<file path="config.mk">
export PLATFORM = ihp-sg13g2
export DESIGN_NAME = sha256_padder_flat
export DESIGN_NICKNAME = d
export VERILOG_FILES = /design/src/rtl/sha256_padder_if.sv /design/src/rtl/sha256_padder.sv /design/src/flat_wrapper.sv
export SDC_FILE = /design/constraint.sdc
export NUM_CORES = 2
export LEC_CHECK = 0
export BUFFER_PORTS_ARGS = -buffer_cell sg13g2_buf_4
export CAP_MARGIN = 20
export CORE_AREA = 20 20 422 425
export CTS_BUF_LIST = sg13g2_buf_8
export DETAILED_ROUTE_END_ITERATION = 8
export DIE_AREA = 0 0 442 445
export PLACE_DENSITY = 0.69
export REMOVE_ABC_BUFFERS = 1
export SLEW_MARGIN = 20
export SYNTH_ARGS = -nofsm -noshare
export SYNTH_HDL_FRONTEND = slang
export SYNTH_SLANG_ARGS = --single-unit
</file>
<file path="constraint.sdc">
create_clock -name clk -period 2.1 [get_ports clk]
set_input_delay 0.105 -clock clk [delete_from_list [all_inputs] [get_ports clk]]
set_output_delay 0.105 -clock clk [all_outputs]
set_load 0.02 [all_outputs]
</file>
<file path="src/rtl/sha256_padder_if.sv">
`default_nettype none
// =============================================================================
// sha256_padder_if: message-stream and block-presentation bus of sha256_padder.
// Revision 1.0
// =============================================================================
interface sha256_padder_if #(
   parameter int LEN_W = 64
) ();
   logic             start;
   logic [LEN_W-1:0] msg_len;
   logic [31:0]      in_data;
   logic             in_valid;
   logic             in_ready;
   logic [511:0]     message;
   logic [LEN_W-1:0] block;
   logic             blk_valid;
   logic             next_block_read_rdy;
   logic             busy;
   logic             done;
   logic             err;

   modport master (
      output start, msg_len, in_data, in_valid, next_block_read_rdy,
      input  in_ready, message, block, blk_valid, busy, done, err
   );

   modport slave (
      input  start, msg_len, in_data, in_valid, next_block_read_rdy,
      output in_ready, message, block, blk_valid, busy, done, err
   );
endinterface
`default_nettype wire

</file>
<file path="src/rtl/sha256_padder.sv">
`default_nettype none
// =============================================================================
// sha256_padder: FIPS 180-4 padder turning a 32-bit word stream into 512-bit blocks.
// Revision 1.0
// =============================================================================
module sha256_padder #(
   parameter int LEN_W = 64
) (
   input  logic           clk,
   input  logic           rst,
   sha256_padder_if.slave bus
);

   typedef enum logic [1:0] {
      S_IDLE = 2'd0,
      S_FILL = 2'd1,
      S_PAD  = 2'd2,
      S_HOLD = 2'd3
   } state_t;

   state_t            r_state, w_state_nxt;
   logic [15:0][31:0] r_msg, w_msg_nxt;
   logic [LEN_W-1:0]  r_rem, w_rem_nxt;
   logic [3:0]        r_widx, w_widx_nxt;
   logic [LEN_W-1:0]  r_bidx, w_bidx_nxt;
   logic              r_mark, w_mark_nxt;
   logic [LEN_W-1:0]  r_block, w_block_nxt;
   logic [63:0]       r_bitlen, w_bitlen_nxt;
   logic              r_busy, w_busy_nxt;
   logic              r_done, w_done_nxt;
   logic              r_err, w_err_nxt;

   logic [31:0]       w_word;
   logic [3:0]        w_slot;
   logic              w_final;

   // Word 0 sits in the top 32 bits, so slot n maps to packed index 15-n.
   assign w_slot  = 4'd15 - r_widx;
   assign w_final = (r_bidx == r_block - LEN_W'(1));

   always_ff @(posedge clk or negedge rst) begin
      if (!rst) begin
         r_state  <= S_IDLE;
         r_msg    <= '0;
         r_rem    <= '0;
         r_widx   <= '0;
         r_bidx   <= '0;
         r_mark   <= 1'b0;
         r_block  <= '0;
         r_bitlen <= '0;
         r_busy   <= 1'b0;
         r_done   <= 1'b0;
         r_err    <= 1'b0;
      end else begin
         r_state  <= w_state_nxt;
         r_msg    <= w_msg_nxt;
         r_rem    <= w_rem_nxt;
         r_widx   <= w_widx_nxt;
         r_bidx   <= w_bidx_nxt;
         r_mark   <= w_mark_nxt;
         r_block  <= w_block_nxt;
         r_bitlen <= w_bitlen_nxt;
         r_busy   <= w_busy_nxt;
         r_done   <= w_done_nxt;
         r_err    <= w_err_nxt;
      end
   end

   always_comb begin
      w_state_nxt  = r_state;
      w_msg_nxt    = r_msg;
      w_rem_nxt    = r_rem;
      w_widx_nxt   = r_widx;
      w_bidx_nxt   = r_bidx;
      w_mark_nxt   = r_mark;
      w_block_nxt  = r_block;
      w_bitlen_nxt = r_bitlen;
      w_busy_nxt   = r_busy;
      w_done_nxt   = 1'b0;
      w_err_nxt    = r_err;
      w_word       = 32'h0;

      case (r_state)
         S_IDLE: begin
            if (bus.start) begin
               w_block_nxt  = ((bus.msg_len + LEN_W'(8)) >> 6) + LEN_W'(1);
               w_bitlen_nxt = 64'(bus.msg_len) << 3;
               w_rem_nxt    = bus.msg_len;
               w_widx_nxt   = 4'd0;
               w_bidx_nxt   = '0;
               w_mark_nxt   = 1'b0;
               w_msg_nxt    = '0;
               w_busy_nxt   = 1'b1;
               w_err_nxt    = 1'b0;
               w_state_nxt  = (bus.msg_len != '0) ? S_FILL : S_PAD;
            end
         end
         S_FILL: begin
            if (bus.in_valid) begin
               if (r_rem >= LEN_W'(4)) begin
                  w_word    = bus.in_data;
                  w_rem_nxt = r_rem - LEN_W'(4);
               end else begin
                  // Partial last word: trailing bytes become the 0x80 marker and zeros.
                  case (r_rem[1:0])
                     2'd1:    w_word = {bus.in_data[31:24], 8'h80, 16'h0000};
                     2'd2:    w_word = {bus.in_data[31:16], 8'h80, 8'h00};
                     2'd3:    w_word = {bus.in_data[31:8], 8'h80};
                     default: w_word = 32'h8000_0000;
                  endcase
                  w_mark_nxt = 1'b1;
                  w_rem_nxt  = '0;
               end
               w_msg_nxt[w_slot] = w_word;
               w_widx_nxt        = r_widx + 4'd1;
               if (r_widx == 4'd15) begin
                  w_state_nxt = S_HOLD;
               end else if (w_rem_nxt == '0) begin
                  w_state_nxt = S_PAD;
               end
            end
         end
         S_PAD: begin
            if (!r_mark) begin
               w_word     = 32'h8000_0000;
               w_mark_nxt = 1'b1;
            end else if (w_final && r_widx == 4'd14) begin
               w_word = r_bitlen[63:32];
            end else if (w_final && r_widx == 4'd15) begin
               w_word = r_bitlen[31:0];
            end
            w_msg_nxt[w_slot] = w_word;
            w_widx_nxt        = r_widx + 4'd1;
            if (r_widx == 4'd15) begin
               w_state_nxt = S_HOLD;
            end
         end
         S_HOLD: begin
            if (bus.next_block_read_rdy) begin
               w_bidx_nxt = r_bidx + LEN_W'(1);
               if (w_final) begin
                  w_done_nxt  = 1'b1;
                  w_busy_nxt  = 1'b0;
                  w_state_nxt = S_IDLE;
               end else begin
                  w_msg_nxt   = '0;
                  w_widx_nxt  = 4'd0;
                  w_state_nxt = (r_rem != '0) ? S_FILL : S_PAD;
               end
            end
         end
         default: w_state_nxt = S_IDLE;
      endcase

      // Protocol violations never alter the datapath, they only latch err.
      if (bus.start && r_busy) begin
         w_err_nxt = 1'b1;
      end
      if (bus.next_block_read_rdy && r_state != S_HOLD) begin
         w_err_nxt = 1'b1;
      end
      if (bus.in_valid && r_state != S_FILL) begin
         w_err_nxt = 1'b1;
      end
   end

   assign bus.in_ready  = (r_state == S_FILL);
   assign bus.blk_valid = (r_state == S_HOLD);
   assign bus.message   = r_msg;
   assign bus.block     = r_block;
   assign bus.busy      = r_busy;
   assign bus.done      = r_done;
   assign bus.err       = r_err;

endmodule
`default_nettype wire

</file>
<file path="src/flat_wrapper.sv">
// flat-port wrapper written by rule: the top's interface ports become plain ports
module sha256_padder_flat 
#(
   parameter int LEN_W = 64
)
  (clk, rst, bus_start, bus_msg_len, bus_in_data, bus_in_valid, bus_next_block_read_rdy, bus_in_ready, bus_message, bus_block, bus_blk_valid, bus_busy, bus_done, bus_err);
  sha256_padder_if #(.LEN_W(LEN_W)) bus_i ();
  input  logic clk;
  input  logic rst;
  input wire logic [$bits(bus_i.start)-1:0] bus_start;
  input wire logic [$bits(bus_i.msg_len)-1:0] bus_msg_len;
  input wire logic [$bits(bus_i.in_data)-1:0] bus_in_data;
  input wire logic [$bits(bus_i.in_valid)-1:0] bus_in_valid;
  input wire logic [$bits(bus_i.next_block_read_rdy)-1:0] bus_next_block_read_rdy;
  output wire logic [$bits(bus_i.in_ready)-1:0] bus_in_ready;
  output wire logic [$bits(bus_i.message)-1:0] bus_message;
  output wire logic [$bits(bus_i.block)-1:0] bus_block;
  output wire logic [$bits(bus_i.blk_valid)-1:0] bus_blk_valid;
  output wire logic [$bits(bus_i.busy)-1:0] bus_busy;
  output wire logic [$bits(bus_i.done)-1:0] bus_done;
  output wire logic [$bits(bus_i.err)-1:0] bus_err;
  assign bus_i.start = bus_start;
  assign bus_i.msg_len = bus_msg_len;
  assign bus_i.in_data = bus_in_data;
  assign bus_i.in_valid = bus_in_valid;
  assign bus_i.next_block_read_rdy = bus_next_block_read_rdy;
  assign bus_in_ready = bus_i.in_ready;
  assign bus_message = bus_i.message;
  assign bus_block = bus_i.block;
  assign bus_blk_valid = bus_i.blk_valid;
  assign bus_busy = bus_i.busy;
  assign bus_done = bus_i.done;
  assign bus_err = bus_i.err;
  sha256_padder #(.LEN_W(LEN_W)) u_core (.clk(clk), .rst(rst), .bus(bus_i));
endmodule
</file>
After elaboration in Yosys (flattened, before gate mapping)
Index checks and enable logic that the tools add are counted.
Widths: inputs -> output; s select.
{"block": "op_classes", "n_addsub": 7, "n_mul": 0, "div": 0, "magnitude_cmp": 3, "n_eq_ne": 19, "shifts": 0, "n_mux": 56, "n_bitwise": 0, "reduce_logical": 23}
{"cell": "$mux 512", "n": 4}
{"cell": "$pmux 512 s4", "n": 1}
{"cell": "$bwmux 512", "n": 2}
{"cell": "$mux 64", "n": 7}
{"cell": "$mux 32", "n": 8}
{"cell": "$pmux 64 s2", "n": 2}
{"cell": "$demux 32 s4", "n": 1}
{"cell": "$reduce_bool 64->1", "n": 2}
{"cell": "$pmux 32 s3", "n": 1}
{"cell": "$add 64x1->64 const B", "n": 1}
{"cell": "$add 64x4->64 const B", "n": 1}
{"cell": "$eq 64x64->1", "n": 1}
{"cell": "$ge 64x3->1 const B", "n": 1}
{"cell": "$logic_not 64->1", "n": 1}
{"cell": "$sub 64x1->64 const B", "n": 1}
{"cell": "$sub 64x3->64 const B", "n": 1}
{"cell": "$add 58x1->59 const B", "n": 1}
{"cell": "$mux 2", "n": 9}
{"cell": "$mux 4", "n": 4}
{"cell": "$pmux 4 s4", "n": 1}
{"cell": "$mux 1", "n": 13}
{"cell": "$ne 2x2->1 const B", "n": 6}
{"cell": "$reduce_and 4->1", "n": 3}
{"cell": "$eq 2x2->1 const B", "n": 4}
{"cell": "other kinds (19)", "n": 32}
{"block": "totals", "regBits": 775, "latch_bits": 0, "mem_bits_rw": 0, "mem_bits_ro": 0, "inputBits": 101, "output_inout_bits": 581, "memories": 0}

Depth between registers and ports, before layout
{"block": "logic_depth", "ltp_word": 9, "ltp_mapped": 19}

Least setup slack after synthesis
No wires, ideal clock.
{"block": "synth_path", "kind": "register to register", "startpoint": "register u_core.r_block[28], in the netlist u_core.bus.block[28]", "endpoint": "register u_core.r_msg (netlist bit u_core.bus.message[100])", "arrival_ns": 2.245, "required_time_ns": 1.970, "setup_slack_ns": -0.275, "path_stages_with_launch": 17, "n_path_buf": 6, "period_less_slack_ns": 2.375, "cell_sequence": "dfrbpq_1 buf_8 nor3_2 nand4_1 buf_4 nor4_2 nand4_1 mux2_1 nand4_1 nor4_2 buf_8 a21o_2 buf_16 buf_16 buf_16 o21ai_1 o21ai_1"}
{"block": "synth_between", "elab_chain_cells": 9}
{"item": "start, declared", "line_no": "sha256_padder.sv:27", "source": "logic [LEN_W-1:0] r_block, w_block_nxt;"}
{"item": "start signal, assigned", "line_no": "sha256_padder.sv:61", "source": "r_block <= w_block_nxt;"}
{"item": "$sub 64x1->64 (*)", "line_no": "sha256_padder.sv:39", "source": "assign w_final = (r_bidx == r_block - LEN_W'(1));"}
{"item": "$eq 64x64->1 (*)", "line_no": "sha256_padder.sv:39"}
{"item": "$logic_and 1x1->1", "line_no": "sha256_padder.sv:129", "source": "end else if (w_final && r_widx == 4'd15) begin"}
{"item": "$mux 32", "line_no": "sha256_padder.sv:129"}
{"item": "$mux 32", "line_no": "sha256_padder.sv:127", "source": "end else if (w_final && r_widx == 4'd14) begin"}
{"item": "$mux 32", "line_no": "sha256_padder.sv:124", "source": "if (!r_mark) begin"}
{"item": "$mux 32", "line_no": "sha256_padder.sv:83", "source": "case (r_state)"}
{"item": "$bwmux 512", "line_no": "sha256_padder.sv:132", "source": "w_msg_nxt[w_slot] = w_word;"}
{"item": "$pmux 512 s4", "line_no": "sha256_padder.sv:83"}
{"item": "end signal, assigned", "line_no": "sha256_padder.sv:56", "source": "r_msg <= w_msg_nxt;"}
{"item": "end, declared", "line_no": "sha256_padder.sv:22", "source": "logic [15:0][31:0] r_msg, w_msg_nxt;"}
Mark *: on every way between the ends. The rest lies on a longest branch, timed or not. The select of a mux whose other input is x is not followed.
A chain may end at the register's enable or synchronous reset.

Worst setup path in the final report
{"block": "layout_path", "startpoint": "register u_core.r_block[3], in the netlist u_core.bus.block[3]", "endpoint": "register u_core.r_msg (netlist bit u_core.bus.message[14])"}
Same word-level chain as after synthesis.

==> results by group <==
Synth
  – Top_reg_cell synth: dfrbpq_1
  – #FFs+latches synth: 770
  – Synth Instances: 4,240
  – Syn_area_per_cell: 17.1 sq um
  – Largest area contributor in the netlist: dfrbpq_1
  – Yosys warns: 1
  – Post-synthesis cell type count: 38
  – Sequential area share after synthesis: 52.2%
  – Synth top area share: 52.2%
  – Synth Cell Area: 72,300 sq um
  – Synth area leaders: dfrbpq_1 (52%), o21ai_1 (8.4%), a21o_1 (5.3%)

Floorplanning
  – Die Footprint: 197,000 sq um
  – Core area: 161,000 sq um
  – Die X: 442 um
  – DIE HEIGHT: 445 um
  – Cell row count: 106
  – Initial Utilization: 44.9%
  – Io pins: 682
  – Tap cells: 0

Power and ir drop
  – Cell internal pwr: 0.0366 W
  – Leak: 4990 nW
  – Overall Power: 0.0509 W
  – Worst VDD drop: 15,000 uV
  – Sw Pwr: 0.0143 W
  – Comb pwr share: 36.2%
  – PwrDens: 545 nW/um^2
  – Power share of the clock group: 16.5%
  – Sw Ratio: 28.0%
  – Reg power frac: 47.3%

STA
  – Count of final setup violators: 519
  – Final hold viol count: 0
  – Max_slew headroom: 80.8%
  – Final period utilization: 125%
  – Fin crit period: 2.62 ns
  – Worst Skew: 0.0333 ns
  – Max-fanout violation count: 1
  – Fmax: 382 MHz
  – Max Slew Vio Count: 0
  – Fin worst setup slack: -0.516 ns
  – RSZ-0062 raised after global routing: true
  – Fin Hold WS: 0.0475 ns
  – Worst slew pin tran: 0.482 ns

Worst setup path
  – CP startpoint: u_core.bus.block[3]
  – Crit Reg-Reg Startpoint: u_core.bus.block[3]
  – R2R Path End: u_core.bus.message[14]
  – CP required: 2.36 ns
  – Internal reg-to-reg setup slack: -0.52 ns
  – CP Capture Type: flop
  – Crit path capture: u_core.bus.message[14]
  – Critical path start-end classification: reg -> reg
  – Worst R2R Path Depth: 17
  – Setup crit start kind: flop
  – Worst Path Arrival: 2.87 ns
  – Crit-path max FO: 6

Place
  – I/O Buffers: 676
  – Final GP Congestion: 0.599
  – HPWL Detailed: 183 mm

Drt
  – Drt pass-1 iters: 5
  – Final WL: 228 mm
  – DR iter-0 viols: 3,063
  – DRC viols: 0
  – Via/cell ratio: 6.72
  – Post-route antenna net violation count: 0
  – WL/cell: 40.4 um
  – Vias: 37,900

Clocking
  – CTS buffer count: 114
  – CTS max path bufs: 3
  – Clock sink total: 770
  – Clock-pin transition on the worst setup and hold timing paths: 0.04 ns
  – CTS root buffer: buf_8
  – H-tree levels: 4
  – CTS tree: built
  – Clock Latency Late Sink: 0.41 ns

Status
  – Violated checks: max-fanout violations, negative setup slack
  – Outcome: finished with violations

Global routing
  – Vias in the first global route: 36,500
  – Total track usage: 14.3%
  – Antenna violations before repair: 0
  – Congestion Overflow GR: 0
  – Global-route wire length before repair: 314 mm
  – Largest net degree at the start of global routing: 17

Cells and area
  – Area grow syn2layout: 29.1%
  – Multi-input combinational cell area: 28,500 sq um
  – Commonest non-fill, non-tap cell in the layout: dfrbpq_1
  – Final net count: 5,717
  – ANT cells: 0
  – Share of cells above drive strength 1: 22.5%
  – Sequential Area: 37,700 sq um
  – Most frequent cells in the layout: dfrbpq_1 (769), buf_1 (727), buf_4 (705)
  – Fillers: 8,302

Job
  – Max Cap Viol: 0

Worst hold path
  – Worst min path class: in -> reg
## routing by layer
layer | track usage, % | up-vias | routed length (um)
Metal5 | 0.0549 | - | 605
Metal4 | 0.618 | 46 | 13800
Metal3 | 23.8 | 1688 | 104000
Metal2 | 33.6 | 18300 | 110000
Metal1 | - | 17900 | -
## power groups by stage
stage	Sequential (W)	Combinational (W)	Clock, W
global placement	0.0241	0.0144	0
CTS	0.0240	0.0164	0.00833
finish	0.0240	0.0184	0.00841
floorplan	0.0247	0.00599	0
global route	0.0242	0.0194	0.00883
detailed placement	0.0242	0.0147	0
## repair_timing
item                                    in CTS  in global routing
setup buffers                               24                 49
pin swaps                                  137                253
resized for setup                          107                142
endpoints found under the setup margin     535                610
endpoints found under the hold margin       84                  9
hold buffers                                43                  5
## final cells by class
| cell class | instances | area share, % |
|---|---|---|
| clock buffers | 129 | 3.26 |
| clock inverters | 3 | 0.0233 |
| inverters | 75 | 0.439 |
| multi-input cells | 2826 | 30.5 |
| flip-flops and latches | 770 | 40.4 |
| tie cells | 5 | 0.0388 |
| repair buffers | 1824 | 25.3 |
## logic make-up (layout without fill, tap and decap cells)
kind of cell,after synthesis,count (layout),synth area share (%)
AOI/OAI and AO/OA,1196,1196,17.2
xor gates and xnor gates,174,174,3.49
buffers and inverters,643,2031,8.83
DFF,770,770,52.2
muxes,69,69,1.73
other,1,5,0.0100
and+or+nand+nor,1387,1387,16.6
## state kept, by name, summed over array words and instances, names as in the netlist
signal	flops
u_core.r_mark	1
u_core.r_widx	4
u_core.bus.busy	1
u_core.r_bitlen	61
u_core.bus.err	1
u_core.bus.done	1
u_core.r_rem	64
u_core.bus.block	59
u_core.bus.message	512
u_core.r_bidx	64
u_core.r_state	2
## synthesized netlist by cell type, types with 3 or more instances
master / n
a21oi_2: 3
or4_1: 13
and2_1: 63
or2_1: 27
nor2b_1: 43
nand2_1: 299
a22oi_1: 84
buf_2: 92
buf_16: 18
nor4_2: 12
nor4_1: 65
nand3b_1: 17
dfrbpq_1: 770
nor3_2: 10
a221oi_1: 55
and4_1: 22
or3_1: 10
buf_4: 21
inv_1: 75
and3_1: 20
mux2_1: 69
nor2_1: 481
xnor2_1: 95
nor3_1: 73
a21o_1: 303
xor2_1: 79
buf_8: 52
buf_1: 385
o21ai_1: 667
nand4_1: 61
nand2b_1: 90
nand3_1: 73
nand2b_2: 6
a21oi_1: 83
## stage by stage
stage          TNS (ns)  utilization, %  setup slack, ns  area [sq um]  cells
6_report        -234.41            58.0           -0.516         93400   5632
5_1_grt         -316.95            58.0           -0.695         93400   5632
3_5_place_dp    -300.12            53.7           -0.660         86500   5388
3_3_place_gp    -260.79            53.7           -0.576         86500   5386
2_1_floorplan   -909.68               -            -2.30         66400   3676
4_1_cts         -234.40            56.9           -0.496         91500   5584
## worst max-delay path, stage by stage (launching register included)
cell	delay, ns
dfrbpq_1	0.19
buf_2	0.12
or4_1	0.29
buf_1	0.10
nor3_1	0.11
xnor2_1	0.15
nor3_1	0.12
and4_1	0.18
nand4_1	0.16
nor4_2	0.25
buf_8	0.15
buf_2	0.08
buf_1	0.08
a221oi_1	0.08
buf_4	0.15
buf_8	0.10
nand2b_1	0.10
o21ai_1	0.06
## worst min path at each step
stage | endpoint | slack, ns | depth (start not counted) | startpoint
2_1_floorplan | u_core.bus.block[0] | 0.20 | 0 | rst
3_3_place_gp | u_core.r_rem[62] | 0.28 | 2 | u_core.r_rem[62]
3_5_place_dp | u_core.r_rem[62] | 0.28 | 2 | u_core.r_rem[62]
4_1_cts | u_core.r_bitlen[7] | 0.002 | 3 | bus_msg_len[4]
5_1_grt | u_core.bus.message[253] | 0.009 | 2 | rst
6_report | u_core.bus.message[31] | 0.05 | 4 | bus_in_data[31]
Power figures use the tool's default switching activity.
